`src/rtl/id_ex_pipe_reg.sv`:
```
// ID/EX pipeline register of the 5-stage RV32I core.
// Owns load-use hazard detection, EX bubble insertion and a bubble counter.
module id_ex_pipe_reg #(
  parameter int XLEN   = 32,
  parameter int CTRL_W = 16,
  parameter int CNT_W  = 16
) (
  input  logic              i_clk,
  input  logic              i_rst,
  input  logic              i_valid_id,
  input  logic [XLEN-1:0]   i_pc_id,
  input  logic [XLEN-1:0]   i_rs1_data_id,
  input  logic [XLEN-1:0]   i_rs2_data_id,
  input  logic [XLEN-1:0]   i_immgen_id,
  input  logic [4:0]        i_rs1_addr_id,
  input  logic [4:0]        i_rs2_addr_id,
  input  logic              i_rs1_used_id,
  input  logic              i_rs2_used_id,
  input  logic [4:0]        i_rd_addr_id,
  input  logic              i_rd_wren_id,
  input  logic              i_mem_rden_id,
  input  logic [CTRL_W-1:0] i_ctrl_id,
  input  logic              i_flush_ex,
  input  logic              i_stall_mem,
  output logic              o_valid_ex,
  output logic [XLEN-1:0]   o_pc_ex,
  output logic [XLEN-1:0]   o_rs1_data_ex,
  output logic [XLEN-1:0]   o_rs2_data_ex,
  output logic [XLEN-1:0]   o_imm_ex,
  output logic [4:0]        o_rs1_addr_ex,
  output logic [4:0]        o_rs2_addr_ex,
  output logic [4:0]        o_rd_addr_ex,
  output logic              o_rd_wren_ex,
  output logic              o_mem_rden_ex,
  output logic [CTRL_W-1:0] o_ctrl_ex,
  output logic              o_stall_id,
  output logic [CNT_W-1:0]  o_bubble_cnt
);

  typedef struct packed {
    logic              valid;
    logic [XLEN-1:0]   pc;
    logic [XLEN-1:0]   rs1_data;
    logic [XLEN-1:0]   rs2_data;
    logic [XLEN-1:0]   imm;
    logic [4:0]        rs1_addr;
    logic [4:0]        rs2_addr;
    logic [4:0]        rd_addr;
    logic              rd_wren;
    logic              mem_rden;
    logic [CTRL_W-1:0] ctrl;
  } id_ex_t;

  id_ex_t ex_q;
  id_ex_t ex_d;
  logic   hazard;
  logic   rs1_hit;
  logic   rs2_hit;
  logic   ld_in_ex;

  // Load-use detection against the load currently held in EX; x0 never hazards.
  always_comb begin
    ld_in_ex = ex_q.valid & ex_q.mem_rden & ex_q.rd_wren
             & (ex_q.rd_addr != 5'd0);
    rs1_hit  = i_rs1_used_id & (i_rs1_addr_id == ex_q.rd_addr);
    rs2_hit  = i_rs2_used_id & (i_rs2_addr_id == ex_q.rd_addr);
    hazard   = i_valid_id & ld_in_ex & (rs1_hit | rs2_hit);
  end

  assign o_stall_id = ~i_flush_ex & (i_stall_mem | hazard);

  // Next bundle on a plain load; side-effect bits are masked for dead slots.
  always_comb begin
    ex_d          = '0;
    ex_d.valid    = i_valid_id;
    ex_d.pc       = i_pc_id;
    ex_d.rs1_data = i_rs1_data_id;
    ex_d.rs2_data = i_rs2_data_id;
    ex_d.imm      = i_immgen_id;
    ex_d.rs1_addr = i_rs1_addr_id;
    ex_d.rs2_addr = i_rs2_addr_id;
    ex_d.rd_addr  = i_rd_addr_id;
    ex_d.rd_wren  = i_rd_wren_id & i_valid_id;
    ex_d.mem_rden = i_mem_rden_id & i_valid_id;
    ex_d.ctrl     = i_ctrl_id;
  end

  // EX register: flush beats memory stall, which beats load-use bubble.
  always_ff @(posedge i_clk or posedge i_rst) begin
    if (i_rst) begin
      ex_q         <= '0;
      o_bubble_cnt <= '0;
    end else if (i_flush_ex) begin
      ex_q <= '0;
    end else if (i_stall_mem) begin
      ex_q <= ex_q;
    end else if (hazard) begin
      ex_q <= '0;
      if (o_bubble_cnt != '1)
        o_bubble_cnt <= o_bubble_cnt + 1'b1;
    end else begin
      ex_q <= ex_d;
    end
  end

  assign o_valid_ex    = ex_q.valid;
  assign o_pc_ex       = ex_q.pc;
  assign o_rs1_data_ex = ex_q.rs1_data;
  assign o_rs2_data_ex = ex_q.rs2_data;
  assign o_imm_ex      = ex_q.imm;
  assign o_rs1_addr_ex = ex_q.rs1_addr;
  assign o_rs2_addr_ex = ex_q.rs2_addr;
  assign o_rd_addr_ex  = ex_q.rd_addr;
  assign o_rd_wren_ex  = ex_q.rd_wren;
  assign o_mem_rden_ex = ex_q.mem_rden;
  assign o_ctrl_ex     = ex_q.ctrl;

endmodule

```
`config.mk`:
```
export PLATFORM = ihp-sg13g2
export DESIGN_NAME = id_ex_pipe_reg
export DESIGN_NICKNAME = d
export VERILOG_FILES = /design/src/rtl/id_ex_pipe_reg.sv
export SDC_FILE = /design/constraint.sdc
export NUM_CORES = 1
export LEC_CHECK = 0
export BUFFER_PORTS_ARGS = -buffer_cell sg13g2_buf_4
export CORE_MARGIN = 20
export CORE_UTILIZATION = 30
export DETAILED_ROUTE_END_ITERATION = 8
export GPL_TIMING_DRIVEN = 0
export PLACE_DENSITY = 0.63
export SETUP_SLACK_MARGIN = 0.15
export SYNTH_ARGS = -nofsm -noshare
export SYNTH_HDL_FRONTEND = slang
export SYNTH_SLANG_ARGS = --single-unit
```
`constraint.sdc`:
```
create_clock -name i_clk -period 6.7 [get_ports i_clk]
set_input_delay 1.34 -clock i_clk [delete_from_list [all_inputs] [get_ports i_clk]]
set_output_delay 1.34 -clock i_clk [all_outputs]
set_load 0.01 [all_outputs]
```
`ihp-sg13g2_excerpts/config.mk`:
```
# Excerpt of ihp-sg13g2/config.mk
# The design's config.mk overrides what is set with ?=.
export DONT_USE_CELLS += \
sg13g2_lgcp_1 \
sg13g2_sighold \
sg13g2_slgcp_1 \
sg13g2_dfrbp_2
export IO_PLACER_V ?= Metal2
export IO_PLACER_H ?= Metal3
export CORE_MARGIN ?= 17.5
export PLACE_DENSITY ?= 0.65
export MIN_ROUTING_LAYER    ?= Metal2
export MAX_ROUTING_LAYER    ?= Metal5
```
`ihp-sg13g2_excerpts/tech.lef`:
```
# Excerpt of ihp-sg13g2/lef/sg13g2_tech.lef
LAYER Metal1
  TYPE ROUTING ;
  DIRECTION HORIZONTAL ;
  PITCH 0.42 ;
  WIDTH 0.16 ;
END Metal1
LAYER Metal2
  TYPE ROUTING ;
  DIRECTION VERTICAL ;
  PITCH 0.48 ;
  WIDTH 0.20 ;
END Metal2
LAYER Metal3
  TYPE ROUTING ;
  DIRECTION HORIZONTAL ;
  PITCH 0.42 ;
  WIDTH 0.20 ;
END Metal3
LAYER Metal4
  TYPE ROUTING ;
  DIRECTION VERTICAL ;
  PITCH 0.48 ;
  WIDTH 0.20 ;
END Metal4
LAYER Metal5
  TYPE ROUTING ;
  DIRECTION HORIZONTAL ;
  PITCH 0.42 ;
  WIDTH 0.20 ;
END Metal5
# Excerpt of ihp-sg13g2/lef/sg13g2_stdcell.lef
SITE CoreSite
  CLASS CORE ;
  SIZE 0.48 BY 3.78 ;
END CoreSite
```
`ihp-sg13g2_excerpts/setRC.tcl`:
```
# Excerpt of ihp-sg13g2/setRC.tcl
# Resistance in kohm and capacitance in pF, per um of wire. Final timing uses extracted values instead.
set_layer_rc -layer Metal2 -resistance 2.53519E-03 -capacitance 1.69121E-04
set_layer_rc -layer Metal3 -resistance 1.54329E-03 -capacitance 1.82832E-04
set_layer_rc -layer Metal4 -resistance 6.31424E-04 -capacitance 1.66454E-04
set_layer_rc -layer Metal5 -resistance 6.84051E-04 -capacitance 8.57431E-05
set_wire_rc -signal -resistance 2.07259E-03 -capacitance 1.73072E-04
set_wire_rc -clock -resistance 2.48603E-03 -capacitance 1.44812E-04
```
`ihp-sg13g2_excerpts/cells.lib`:
```
/* Parts of the Liberty data used for synthesis and timing (excerpt, values as in the source).
   Cells: for some kinds of gate, the type with the most instances after synthesis of run 1. Some
   cells of the worst setup path after layout of run 1 are included. Some of that path's arcs have
   their delay table, in full. Of an arc's conditions, only those that set its delay on the path are
   kept. The other tables are samples, cut to their first index points. Other cells, attributes and
   tables are omitted. */
/* ihp-sg13g2/lib/sg13g2_stdcell_typ_1p20V_25C.lib */
library (sg13g2_stdcell_typ_1p20V_25C) {
  delay_model : table_lookup;
  capacitive_load_unit (1,pf);
  leakage_power_unit : "1pW";
  time_unit : "1ns";
  voltage_unit : "1V";
  input_threshold_pct_fall : 50;
  input_threshold_pct_rise : 50;
  nom_temperature : 25;
  nom_voltage : 1.2;
  output_threshold_pct_fall : 50;
  output_threshold_pct_rise : 50;
  slew_lower_threshold_pct_fall : 20;
  slew_lower_threshold_pct_rise : 20;
  slew_upper_threshold_pct_fall : 80;
  slew_upper_threshold_pct_rise : 80;
  operating_conditions (sg13g2_stdcell_typ_1p20V_25C) {
    process : 1;
    temperature : 25;
    voltage : 1.2;
  }
  lu_table_template (TIMING_DELAY_7x7ds1) {
    variable_1 : input_net_transition;
    variable_2 : total_output_net_capacitance;
  }
  power_lut_template (passive_POWER_7x1ds1) {
    variable_1 : input_transition_time;
  }
  cell (sg13g2_a22oi_1) {
    area : 10.8486;
    pin (Y) {
      direction : "output";
      function : "!((A1*A2)+(B1*B2))";
      timing () {
        related_pin : "A1";
        timing_sense : negative_unate;
        timing_type : combinational;
        when : "(A2 * B1)";
        cell_fall (TIMING_DELAY_7x7ds1) {
          index_1 ("0.0186, 0.0966, 0.174, 0.3294, 0.6408, 1.263, 2.5074");
          index_2 ("0.001, 0.0234, 0.039, 0.0648, 0.108, 0.18, 0.3");
          values ( \
            "0.0444888, 0.13967, 0.203851, 0.309468, 0.486088, 0.779738, 1.26916", \
            "0.0760862, 0.181709, 0.246306, 0.351995, 0.528418, 0.822452, 1.31172", \
            "0.0964667, 0.219119, 0.286968, 0.394017, 0.570446, 0.864198, 1.35382", \
            "0.125164, 0.278817, 0.357611, 0.473245, 0.653671, 0.947439, 1.43627", \
            "0.165257, 0.368365, 0.467166, 0.605635, 0.80794, 1.11461, 1.60538", \
            "0.218782, 0.495993, 0.626001, 0.805434, 1.05386, 1.40935, 1.93562", \
            "0.289321, 0.667657, 0.847273, 1.08691, 1.41549, 1.86299, 2.49097" \
          );
        }
      }
    }
    pin (A1) {
      direction : "input";
      capacitance : 0.00310361;
      rise_capacitance : 0.00308057;
      fall_capacitance : 0.00312665;
    }
    pin (A2) {
      direction : "input";
      capacitance : 0.00309569;
      rise_capacitance : 0.00314706;
      fall_capacitance : 0.00304433;
    }
    pin (B1) {
      direction : "input";
      capacitance : 0.00303787;
      rise_capacitance : 0.00317505;
      fall_capacitance : 0.0029007;
    }
    pin (B2) {
      direction : "input";
      capacitance : 0.00301539;
      rise_capacitance : 0.00307879;
      fall_capacitance : 0.002952;
    }
  }
  cell (sg13g2_buf_4) {
    area : 14.5152;
    pin (X) {
      direction : "output";
      function : "A";
      timing () {
        related_pin : "A";
        timing_sense : positive_unate;
        timing_type : combinational;
        cell_fall (TIMING_DELAY_7x7ds1) {
          index_1 ("0.0186, 0.0966, 0.174, 0.3294, 0.6408, 1.263, 2.5074");
          index_2 ("0.001, 0.0936, 0.156, 0.2592, 0.432, 0.72, 1.2");
          values ( \
            "0.0624446, 0.126646, 0.162059, 0.219971, 0.3164, 0.47678, 0.744084", \
            "0.0998451, 0.165055, 0.200625, 0.258456, 0.354944, 0.515315, 0.782426", \
            "0.124525, 0.191821, 0.227359, 0.285247, 0.381483, 0.541902, 0.809068", \
            "0.159644, 0.231784, 0.267445, 0.325087, 0.421314, 0.581694, 0.848629", \
            "0.206049, 0.287523, 0.324136, 0.381138, 0.476863, 0.636349, 0.903047", \
            "0.260422, 0.356317, 0.393672, 0.451581, 0.546171, 0.704788, 0.970741", \
            "0.316414, 0.433542, 0.476436, 0.536923, 0.632485, 0.792146, 1.05667" \
          );
        }
      }
    }
    pin (A) {
      direction : "input";
      capacitance : 0.00370215;
      rise_capacitance : 0.0038592;
      fall_capacitance : 0.00354511;
    }
  }
  cell (sg13g2_dfrbpq_1) {
    area : 48.9888;
    cell_leakage_power : 510.516;
    pin (Q) {
      direction : "output";
      function : "IQ";
    }
    pin (CLK) {
      direction : "input";
      capacitance : 0.00276968;
      rise_capacitance : 0.00296935;
      fall_capacitance : 0.00253673;
      internal_power () {
        rise_power (passive_POWER_7x1ds1) {
          index_1 ("0.0186, 0.0966, 0.174");
          values ( \
            "0.0110468, 0.0106605, 0.0106869" \
          );
        }
      }
    }
    pin (D) {
      direction : "input";
      capacitance : 0.00141962;
      rise_capacitance : 0.00140953;
      fall_capacitance : 0.00142972;
    }
    pin (RESET_B) {
      direction : "input";
      capacitance : 0.00508666;
      rise_capacitance : 0.00509659;
      fall_capacitance : 0.00507838;
    }
    ff (IQ,IQN) {
      clear : "RESET_B'";
      clocked_on : "CLK";
      next_state : "D";
    }
  }
  cell (sg13g2_inv_1) {
    area : 5.4432;
    cell_leakage_power : 63.0032;
    pin (Y) {
      direction : "output";
      function : "!(A)";
    }
    pin (A) {
      direction : "input";
      capacitance : 0.00286745;
      rise_capacitance : 0.0029192;
      fall_capacitance : 0.00281571;
    }
  }
  cell (sg13g2_nand2_1) {
    area : 7.2576;
    cell_leakage_power : 81.2456;
    pin (Y) {
      direction : "output";
      function : "!(A*B)";
    }
    pin (A) {
      direction : "input";
      capacitance : 0.00288593;
      rise_capacitance : 0.00292764;
      fall_capacitance : 0.00284422;
    }
    pin (B) {
      direction : "input";
      capacitance : 0.00297812;
      rise_capacitance : 0.00309603;
      fall_capacitance : 0.0028602;
    }
  }
  cell (sg13g2_xor2_1) {
    area : 14.5152;
    pin (X) {
      direction : "output";
      function : "(A^B)";
      timing () {
        related_pin : "B";
        timing_sense : positive_unate;
        timing_type : combinational;
        when : "!A";
        cell_fall (TIMING_DELAY_7x7ds1) {
          index_1 ("0.0186, 0.0966, 0.174, 0.3294, 0.6408, 1.263, 2.5074");
          index_2 ("0.001, 0.0234, 0.039, 0.0648, 0.108, 0.18, 0.3");
          values ( \
            "0.0809645, 0.141876, 0.177067, 0.234528, 0.330408, 0.490294, 0.756544", \
            "0.112178, 0.174534, 0.210026, 0.267472, 0.363279, 0.522967, 0.78912", \
            "0.133433, 0.197358, 0.233275, 0.290774, 0.386687, 0.546587, 0.812502", \
            "0.163567, 0.230612, 0.266597, 0.324382, 0.420676, 0.5805, 0.846538", \
            "0.203263, 0.277128, 0.313833, 0.37142, 0.467291, 0.6271, 0.893498", \
            "0.253888, 0.337879, 0.376417, 0.43392, 0.530161, 0.689753, 0.955462", \
            "0.313236, 0.417072, 0.460775, 0.52154, 0.618794, 0.779204, 1.04564" \
          );
        }
      }
    }
    pin (A) {
      direction : "input";
      capacitance : 0.00574527;
      rise_capacitance : 0.00581365;
      fall_capacitance : 0.00567688;
    }
    pin (B) {
      direction : "input";
      capacitance : 0.00513561;
      rise_capacitance : 0.00521677;
      fall_capacitance : 0.00505445;
    }
  }
}
```
-- Cells and area after synthesis of run 1, for the excerpt's cell types
- cells by type (cell type ; count ; area of all instances (um^2)):
    dfrbpq_1 ; 178 ; 8720.0
    nand2_1 ; 170 ; 1233.8
    inv_1 ; 167 ; 909.0
    xor2_1 ; 17 ; 246.8
    buf_4 ; 1 ; 14.5
    a22oi_1 ; 1 ; 10.8
    types not in the excerpt (22) ; 255 ; 2589.1
    all cells ; 789 ; 13724.1

-- Slew, load and delay along the final worst setup path of run 1
Loads are pin plus wire capacitance. Wire resistance can move a delay away from a plain table lookup.
- kind: input to output
- arrival at the input port: 1.3400 ns
- arc by arc (cell type ; pins ; edges ; wire delay to the input (ns) ; input transition (ns) ; load capacitance (pF) ; cell delay (ns) ; output arrival (ns)):
    buf_4 ; A->X ; fall->fall ; 0.0001 ; 0.0001 ; 0.0110 ; 0.0605 ; 1.4005
    xor2_1 ; B->X ; fall->fall ; 0.0001 ; 0.0226 ; 0.0037 ; 0.0900 ; 1.4906
    nor4_1 ; A->Y ; fall->rise ; 0.0000 ; 0.0546 ; 0.0098 ; 0.2326 ; 1.7232
    a22oi_1 ; A1->Y ; rise->fall ; 0.0001 ; 0.2172 ; 0.0041 ; 0.1224 ; 1.8458
    buf_4 ; A->X ; fall->fall ; 0.0000 ; 0.0829 ; 0.0157 ; 0.1035 ; 1.9493
    buf_1 ; A->X ; fall->fall ; 0.0003 ; 0.0285 ; 0.0405 ; 0.1502 ; 2.0998
    buf_2 ; A->X ; fall->fall ; 0.0000 ; 0.1300 ; 0.0123 ; 0.1232 ; 2.2231
    buf_1 ; A->X ; fall->fall ; 0.0001 ; 0.0345 ; 0.0373 ; 0.1456 ; 2.3689
    o21ai_1 ; A1->Y ; fall->rise ; 0.0008 ; 0.1208 ; 0.0048 ; 0.1287 ; 2.4984
    nor2b_1 ; B_N->Y ; rise->rise ; 0.0000 ; 0.1011 ; 0.0049 ; 0.1297 ; 2.6281
    buf_4 ; A->X ; rise->rise ; 0.0000 ; 0.0582 ; 0.0160 ; 0.1043 ; 2.7324
- arrival: 2.7327 ns
- data required time: 5.3600 ns
- slack: 2.6273 ns

==> out/qor.yml, run 1 <==
synth_area_per_cell_um2: 17.4
synthTopCellsByArea: "dfrbpq_1 64%, o21ai_1 11%, nand2_1 9.0%"
drv_slew: 0
synth_top_area_cell: "dfrbpq_1"
drive_gt1_share_pct: 33.2
wire_per_inst_um: 31.2
r2r-start: "o_rd_addr_ex[0]"
critical_path_class: "in2out"
rr_endpoint: "o_pc_ex[7]"
setup_viol: 0
htree_num_levels: 5
numCtsBuffers: 49
ant_nets: 0
finalNetCount: 1425
drcViolationCount: 0
taps: 0
cts_resized: 0
slew_headroom_pct: 80.8
status: "finished with violations"
fin_crit_ns: 4.07
cts-hold-fix-buffers: 0
syn_inst: 789
netSwitchingFraction_pct: 17.0
synthDominantCellAreaShare_pct: 63.5
yosysWarnings: 1
startpoint_type: "primary input"
io_pins: 347
n_antenna_cell: 0
hold_path_startpoint: "o_imm_ex[15]"
grt_pass1_wl_um: 57600
num_vias: 6681
holdCritPathClass: "reg2reg"
antenna_found_initial: 0
start_util_pct: 30.9
wl_um: 39500
power.internal_w: 0.00234
crit_path_end_kind: "primary output"
synth_cell_types: 28
combinationalPowerShare_pct: 8.1
synth_ff_type: "dfrbpq_1"
grt_max_degree: 17
grt_overflow: 0
grtUsageTotal_pct: 8.03
synth_fp_nets: 957
maxCapViolCount: 0
p_switching_w: 0.000478
netlist_area_mm2: 0.0137
clk_pin_slew_ns: 0.03
worstSkewPairLatency_ns: 0.37
seq_area_frac_synth_pct: 63.5
fin_skew_ns: 0.00928
firstDrtPassIters: 4
clk_path_buf_depth: 3
hold_violations: 0
finalCritPeriodShare_pct: 60.8
rsz0062_at_grt: "no"
arrival_ns: 2.73
finalWeightedCongestion: 0.594
dpl_cell_area_mm2: 0.0193
max_slew.worst_pin.slew_ns: 0.483
violations: "max-fanout violations"
dr.first_iter.drc_count: 191
hpwl_um: 32700
path_max_fanout: 8
die_area_mm2: 0.0645
tns_ns: 0
cts_tree: "done"
area_growth_pct: 51.9
synth.most_common_cell: "dfrbpq_1"
p_per_area_mw_per_mm2: 135
post-route-cell-area_mm2: 0.0208
drv_fanout: 1
vias_per_cell: 5.26
r2r_cells: 12
ys_seq_elements: 178
pwr-share-clk_pct: 38.1
clock_sinks: 178
timing.fmax_ghz: 0.246
required_ns: 5.36
ys_top_cells_by_count: "178 x dfrbpq_1, 170 x nand2_1, 167 x inv_1"
rrSetupSlack_ns: 4.30
vdd_drop_max_mv: 2.22
root_buffer: "buf_8"
die_y_um: 254
die_x_um: 254
core_area_mm2: 0.0444
worstHoldPathCells: 2
io_buffers: 346
grt_pass1_vias: 7211
fp-row-count: 55
min_to: "o_imm_ex[15]"
seqPwrFrac_pct: 53.8
leakagePower_nw: 1650
post-cts-setup-buffer-count: 0
[layout by cell type (no fill, tap or decap)]
master | synthesis | final
buf_4 | 1 | 347
inv_1 | 167 | 181
dfrbpq_1 | 178 | 178
nand2_1 | 170 | 170
o21ai_1 | 166 | 166
buf_1 | 18 | 89
buf_8 | 13 | 46
xor2_1 | 17 | 17
buf_16 | 0 | 16
nor4_1 | 12 | 12
buf_2 | 8 | 8
xnor2_1 | 5 | 5
nand3_1 | 5 | 5
nor2_1 | 4 | 4
nor3_1 | 4 | 4
and2_1 | 3 | 3
nand4_1 | 3 | 3
mux2_1 | 3 | 3
nand2b_1 | 2 | 2
a22oi_1 | 1 | 1
or4_1 | 1 | 1
and4_1 | 1 | 1
nor2_2 | 1 | 1
nor2b_1 | 1 | 1
nor4_2 | 1 | 1
nand3b_1 | 1 | 1
nor3_2 | 1 | 1
a21o_1 | 1 | 1
or3_2 | 1 | 1
[worst max path at each step]
stage | start | end | slack (ns) | cells after the start
4_1_cts | i_rs2_addr_id[3] | o_stall_id | 2.67 | 11
5_1_grt | i_rs2_addr_id[3] | o_stall_id | 2.51 | 11
3_5_place_dp | i_rs2_addr_id[3] | o_stall_id | 2.67 | 11
2_1_floorplan | i_rst | o_bubble_cnt[0] | 2.13 | 1
3_3_place_gp | i_rst | o_imm_ex[18] | 0.63 | 2
6_report | i_rs2_addr_id[3] | o_stall_id | 2.63 | 11
[registers in the layout (all words and copies together), names as in the netlist]
register,count
o_rs2_addr_ex,5
o_rs1_addr_ex,5
o_pc_ex,32
o_bubble_cnt,16
o_valid_ex,1
o_rd_wren_ex,1
o_ctrl_ex,16
o_rs1_data_ex,32
o_mem_rden_ex,1
o_rs2_data_ex,32
o_imm_ex,32
o_rd_addr_ex,5
[power groups by stage]
stage	Combinational (W)	Sequential (W)	Clock (W)
after floorplan	0.0000632	0.00155	0
after global placement	0.000219	0.00155	0
after detailed placement	0.000231	0.00153	0
after CTS	0.000232	0.00152	0.00109
after global routing	0.000248	0.00152	0.00114
final	0.000227	0.00152	0.00107
[layer usage]
layer,GRT usage (%),part of all wire [%],routed length [um],vias up
Metal1,-,-,-,3546
Metal2,18.5,50,19900,3070
Metal3,14.0,49,19300,65
Metal4,0,1.1,422,0
Metal5,0,0,0,-
[stage by stage]
step / hold WS [ns] / setup slack [ns] / instances / util (%) / power, W
after floorplan: 0.287 / 2.13 / 789 / - / 0.00161
after global placement: 0.274 / 0.633 / 1135 / 42.2 / 0.00177
after detailed placement: 0.279 / 2.67 / 1206 / 43.4 / 0.00176
after CTS: 0.286 / 2.67 / 1269 / 46.9 / 0.00284
after global routing: 0.295 / 2.51 / 1269 / 46.9 / 0.00291
final: 0.283 / 2.63 / 1269 / 46.9 / 0.00282
[final cells by class]
class	instances	area (um2)
multi-input combinational	404	3570
clock buffer	49	1500
timing repair buffer	417	5540
clock inverter	14	76.2
inverter	167	909
buffer	40	524
fill	2607	23600
sequential	178	8720
[logic make-up after synthesis]
family,after synthesis,share of synthesized area [%]
XOR/XNOR,22,2.33
flip-flops,178,63.5
buffers and inverters,207,10.4
AND/OR/NAND/NOR,211,12.1
AO/OA/AOI/OAI,168,11.1
multiplexers,3,0.397
[critical path: stages]
cell	delay [ns]
buf_4	0.06
xor2_1	0.09
nor4_1	0.23
a22oi_1	0.12
buf_4	0.10
buf_1	0.15
buf_2	0.12
buf_1	0.15
o21ai_1	0.13
nor2b_1	0.13
buf_4	0.10
No activity file was read; power rests on OpenSTA's default activity.
==> run 2, diff against run 1 <==
==> constraint.sdc (replaced) <==
create_clock -name i_clk -period 4.1 [get_ports i_clk]
set_input_delay 0.82 -clock i_clk [delete_from_list [all_inputs] [get_ports i_clk]]
set_output_delay 0.82 -clock i_clk [all_outputs]
set_load 0.01 [all_outputs]
==> run 2 against run 1 <==
Compared with the run above: the run still ends with max-fanout violations unresolved; non-clock buffer count down 2; clock-buffer cell count did not move; clock power up 64%; critical path depth is the same; final area about the same; flip-flop and latch count unchanged.
==> out/qor.yml, run 2 (synthesis gave the netlist of run 1 again) <==
drive_gt1_share_pct: 33.3
grt_busiest_layer: "Metal2"
drv_fanout: 1
grtUsageTotal_pct: 8.10
p_per_area_mw_per_mm2: 221
final_cell_mix: "347 x buf_4, 180 x inv_1, 178 x dfrbpq_1"
grt_use_metal4_pct: 0
hpwl_um: 33300
fp-row-count: 55
core_area_mm2: 0.0444
clock_sinks: 178
wl_um: 40100
place_ws_ns: 1.02
max_slew.worst_pin.slew_ns: 0.459
io_pins: 347
antenna_found_initial: 0
grt_pass1_vias: 7301
finalNetCount: 1423
htree_num_levels: 5
seqPwrFrac_pct: 53.8
slew_headroom_pct: 81.7
rsz0062_at_grt: "no"
n_antenna_cell: 0
path_max_fanout: 8
io_buffers: 346
root_buffer: "buf_8"
layout_setup_ws_ns: 1.02
timing.fmax_ghz: 0.325
final_cells: 1267
maxCapViolCount: 0
pwr-share-clk_pct: 38.1
die_area_mm2: 0.0645
status: "finished with violations"
firstDrtPassIters: 4
p_switching_w: 0.000782
die_x_um: 254
violations: "max-fanout violations"
wire_per_inst_um: 31.7
finalCritPeriodShare_pct: 75.0
fin_skew_ns: 0.00433
hold_violations: 0
fin_crit_ns: 3.08
taps: 0
grt_util_metal2_pct: 17.9
critical_path_class: "in2out"
crit_path_end_kind: "primary output"
die_y_um: 254
worstSkewPairLatency_ns: 0.37
clk_path_buf_depth: 3
metal3_usage_pct: 14.8
vdd_drop_max_mv: 8.81
dp_cells: 1204
required_ns: 3.28
grt_overflow: 0
cts_tree: "done"
vias_per_cell: 5.24
worst_hold_slack_ns: 0.283
setup_viol: 0
numCtsBuffers: 49
leakagePower_nw: 1650
cts_resized: 0
num_vias: 6634
dr.first_iter.drc_count: 217
tns_ns: 0
clk_pin_slew_ns: 0.03
arrival_ns: 2.26
grt_max_degree: 17
startpoint_type: "primary input"
cts-hold-fix-buffers: 0
start_util_pct: 30.9
drv_slew: 0
holdCritPathClass: "reg2reg"
drcViolationCount: 0
post-cts-setup-buffer-count: 0
dpl_cell_area_mm2: 0.0192
post-route-cell-area_mm2: 0.0208
area_growth_pct: 51.8
finalWeightedCongestion: 0.610
layout_commonest_cell: "buf_4"
netSwitchingFraction_pct: 17.0
combinationalPowerShare_pct: 8.1
ant_nets: 0
power.internal_w: 0.00382
grt_pass1_wl_um: 58200
## run 2: metrics by stage
stage	total power (W)	utilization, %
6_report	0.00460	46.9
5_1_grt	0.00475	46.9
4_1_cts	0.00464	46.9
3_5_place_dp	0.00288	43.3
3_3_place_gp	0.00287	42.2
2_1_floorplan	0.00262	-
## run 2: final cells by class
class	instances	area (um2)
clock buffer	49	1500
buffer	40	524
timing repair buffer	415	5520
fill	2631	23600
clock inverter	14	76.2
multi-input combinational	404	3570
inverter	167	911
sequential	178	8720
## run 2: final timing paths
| kind | cells past startpoint | endpoint | from | slack, ns |
|---|---|---|---|---|
| max reg2reg | 12 | o_rs2_data_ex[14] | o_rd_addr_ex[1] | 1.77 |
| min | 2 | o_imm_ex[29] | o_imm_ex[29] | 0.28 |
| max in group asynchronous | 6 | o_rs2_data_ex[19] | i_rst | 2.47 |
| min reg2reg | 2 | o_imm_ex[29] | o_imm_ex[29] | 0.28 |
| max | 11 | o_stall_id | i_rs1_addr_id[2] | 1.02 |
| min in group asynchronous | 3 | o_rs2_data_ex[9] | i_rst | 0.88 |
## run 2: power groups by stage
stage	clock (W)	sequential, W	combinational [W]
after floorplan	0	0.00252	0.000103
after global placement	0	0.00251	0.000358
after detailed placement	0	0.00250	0.000378
after CTS	0.00178	0.00248	0.000379
after global routing	0.00186	0.00248	0.000405
final	0.00175	0.00248	0.000372
## run 2: critical path: stages
cell	delay [ns]
buf_4	0.06
xor2_1	0.10
nor4_1	0.22
a22oi_1	0.11
buf_4	0.10
buf_1	0.16
buf_2	0.13
buf_1	0.17
o21ai_1	0.14
nor2b_1	0.14
buf_4	0.11
## run 2: per-layer routing
metal / part of all wire, % / vias up / routed length [um]
Metal1: - / 3532 / -
Metal2: 49 / 3072 / 19600
Metal3: 51 / 30 / 20400
Metal4: 0.26 / 0 / 106
Metal5: 0 / - / 0
==> run 3, diff against run 2 <==
--- a/config.mk
+++ b/config.mk
@@ -5,6 +5,7 @@
 export SDC_FILE = /design/constraint.sdc
 export NUM_CORES = 1
 export LEC_CHECK = 0
+export ABC_AREA = 1
 export BUFFER_PORTS_ARGS = -buffer_cell sg13g2_buf_4
 export CORE_MARGIN = 20
 export CORE_UTILIZATION = 30
==> constraint.sdc (replaced) <==
create_clock -name i_clk -period 3.15 [get_ports i_clk]
set_input_delay 0.63 -clock i_clk [delete_from_list [all_inputs] [get_ports i_clk]]
set_output_delay 0.63 -clock i_clk [all_outputs]
set_load 0.01 [all_outputs]
==> run 3 against run 2 <==
Compared with the run above: the flow still finishes with violations (max-fanout violations); final cell count increased by 3.1%; setup slack got worse by 0.037 ns; clock skew increased by 0.00082 ns.
==> out/qor.yml, run 3 <==
status: "finished with violations"
violations: "max-fanout violations"
cts_resized: 0
startpoint_type: "primary input"
io_pins: 347
vias_per_cell: 5.29
clk_path_buf_depth: 3
drive_gt1_share_pct: 31.1
seq_area_frac_synth_pct: 63.9
holdCritPathClass: "reg2reg"
setup_viol: 0
post-cts-setup-buffer-count: 0
r2r_cells: 12
syn_inst: 828
fin_skew_ns: 0.00515
dr.first_iter.drc_count: 218
n_antenna_cell: 0
path_max_fanout: 8
core_area_mm2: 0.0442
clk_pin_slew_ns: 0.03
synth_ff_type: "dfrbpq_1"
grt_max_degree: 17
synth_top_area_cell: "dfrbpq_1"
drcViolationCount: 0
wire_per_inst_um: 31.1
synthMuxAreaShare_pct: 0
netlist_area_mm2: 0.0136
min_to: "o_ctrl_ex[5]"
area_growth_pct: 52.1
taps: 0
drv_fanout: 1
worstSkewPairLatency_ns: 0.37
synth_fp_nets: 996
hold_violations: 0
grt_pass1_wl_um: 59000
synth_comb_area_leader: "simple AND/OR/NAND/NOR gates"
fin_crit_ns: 2.16
slowest_delay_ns: 0.26
leakagePower_nw: 1620
required_ns: 3.39
synth.most_common_cell: "nand2_1"
yosysWarnings: 1
cts-hold-fix-buffers: 0
worstHoldPathCells: 2
pwr-share-clk_pct: 38.2
power.internal_w: 0.00496
hold_path_startpoint: "o_ctrl_ex[5]"
cp_slowest_cell: "buf_1"
root_buffer: "buf_8"
crit_path_end_kind: "flip-flop"
die_x_um: 253
finalCritPeriodShare_pct: 68.7
tns_ns: 0
htree_num_levels: 5
maxCapViolCount: 0
numCtsBuffers: 49
cts_tree: "done"
combinationalPowerShare_pct: 7.8
grt_overflow: 0
cp_common_cell: "buf_1"
synthTopCellsByArea: "dfrbpq_1 64%, o21ai_1 11%, nand2_1 10%"
rr_endpoint: "o_pc_ex[31]"
layout_commonest_cell: "buf_4"
drv_slew: 0
die_y_um: 253
synthSimpleGateAreaFrac_pct: 13.8
synth-compound-area-share_pct: 11.7
ant_nets: 0
rsz0062_at_grt: "no"
critical_path_class: "in2reg"
hpwl_um: 33200
path_cells: "buf_4, inv_1, o21ai_1, nor4_1, nand2b_1, nand2_1, nand2_1, nand2_1, buf_1, buf_1, buf_1, buf_1, buf_1, o21ai_1"
grtUsageTotal_pct: 8.28
finalNetCount: 1462
die_area_mm2: 0.0641
timing.fmax_ghz: 0.462
io_buffers: 346
rrSetupSlack_ns: 1.07
synth_xor_area_share_pct: 0.532
crit_start: "i_rs2_addr_id[4]"
synth_cell_types: 23
p_switching_w: 0.00101
netSwitchingFraction_pct: 16.9
final_cell_mix: "348 x buf_4, 198 x inv_1, 192 x nand2_1"
seqPwrFrac_pct: 54.1
synthDominantCellAreaShare_pct: 63.9
max_slew.worst_pin.slew_ns: 0.289
r2r-start: "o_rd_addr_ex[3]"
num_vias: 6912
ys_seq_elements: 178
ys_top_cells_by_count: "192 x nand2_1, 185 x inv_1, 178 x dfrbpq_1"
synth_area_per_cell_um2: 16.5
clock_sinks: 178
antenna_found_initial: 0
start_util_pct: 30.9
worst_hold_slack_ns: 0.290
finalWeightedCongestion: 0.625
wl_um: 40600
firstDrtPassIters: 4
vdd_drop_max_mv: 4.00
fp-row-count: 55
grt_pass1_vias: 7497
arrival_ns: 2.40
slew_headroom_pct: 88.5
p_per_area_mw_per_mm2: 288
run 3: cell types whose count changed in the layout (fill, tap and decap cells not counted), sizes merged, moves of 5 or more:
cell,delta
nand2,+23
inv,+18
xor2,-14
nor4,-12
nand4,+10
nand3,+9
nor2,+6
a21oi,+5
run 3: worst max-delay path, delay by kind of cell:
kind | cells | cell delay [ns]
buffers and inverters | 7 | 1.15
and+or+nand+nor | 5 | 0.42
AOI/OAI and AO/OA | 2 | 0.18
run 3: power by group through the flow:
stage / clock network (W) / registers [W] / logic, W
6_report: 0.00228 / 0.00323 / 0.000464
5_1_grt: 0.00242 / 0.00323 / 0.000506
4_1_cts: 0.00232 / 0.00323 / 0.000473
3_5_place_dp: 0 / 0.00325 / 0.000472
3_3_place_gp: 0 / 0.00327 / 0.000444
2_1_floorplan: 0 / 0.00327 / 0.000116
run 3: how the worst max path moves through the flow:
stage	end	slack, ns	depth (start not counted)
after floorplan	o_bubble_cnt[0]	0.77	1
after detailed placement	o_pc_ex[31]	0.52	14
after global routing	o_pc_ex[31]	0.71	14
final	o_pc_ex[31]	0.99	14
after global placement	o_imm_ex[29]	-0.03	2
after CTS	o_pc_ex[31]	0.90	14
run 3: final cells by class:
type,instances,area (um2)
clock inverters,14,76.2
fillers,2655,23500
repair buffers,415,5520
inverters,185,1010
clock buffers,49,1500
plain buffers,42,354
multi-input cells,423,3560
flip-flops and latches,178,8720
run 3: through the flow:
step | power, W | cell area (um2) | setup slack (ns) | utilization, % | instances
floorplan | 0.00339 | 13600 | 0.774 | - | 828
global placement | 0.00371 | 18700 | -0.0347 | 42.2 | 1174
detailed placement | 0.00372 | 19200 | 0.519 | 43.3 | 1243
CTS | 0.00601 | 20700 | 0.904 | 46.9 | 1306
global route | 0.00616 | 20700 | 0.708 | 46.9 | 1306
finish | 0.00597 | 20700 | 0.987 | 46.9 | 1306
run 3: kinds of logic after synthesis:
family,Yosys count
XOR/XNOR,5
buffers and inverters,227
AND/OR/NAND/NOR,243
AO/OA/AOI/OAI,175
flip-flops,178
run 3: per-layer routing:
metal   wire length, um  vias up  global-route usage (%)
Metal5                0        -                       0
Metal4              582        0                       0
Metal2            19900     3215                    18.6
Metal3            20100       59                    14.9
Metal1                -     3638                       -
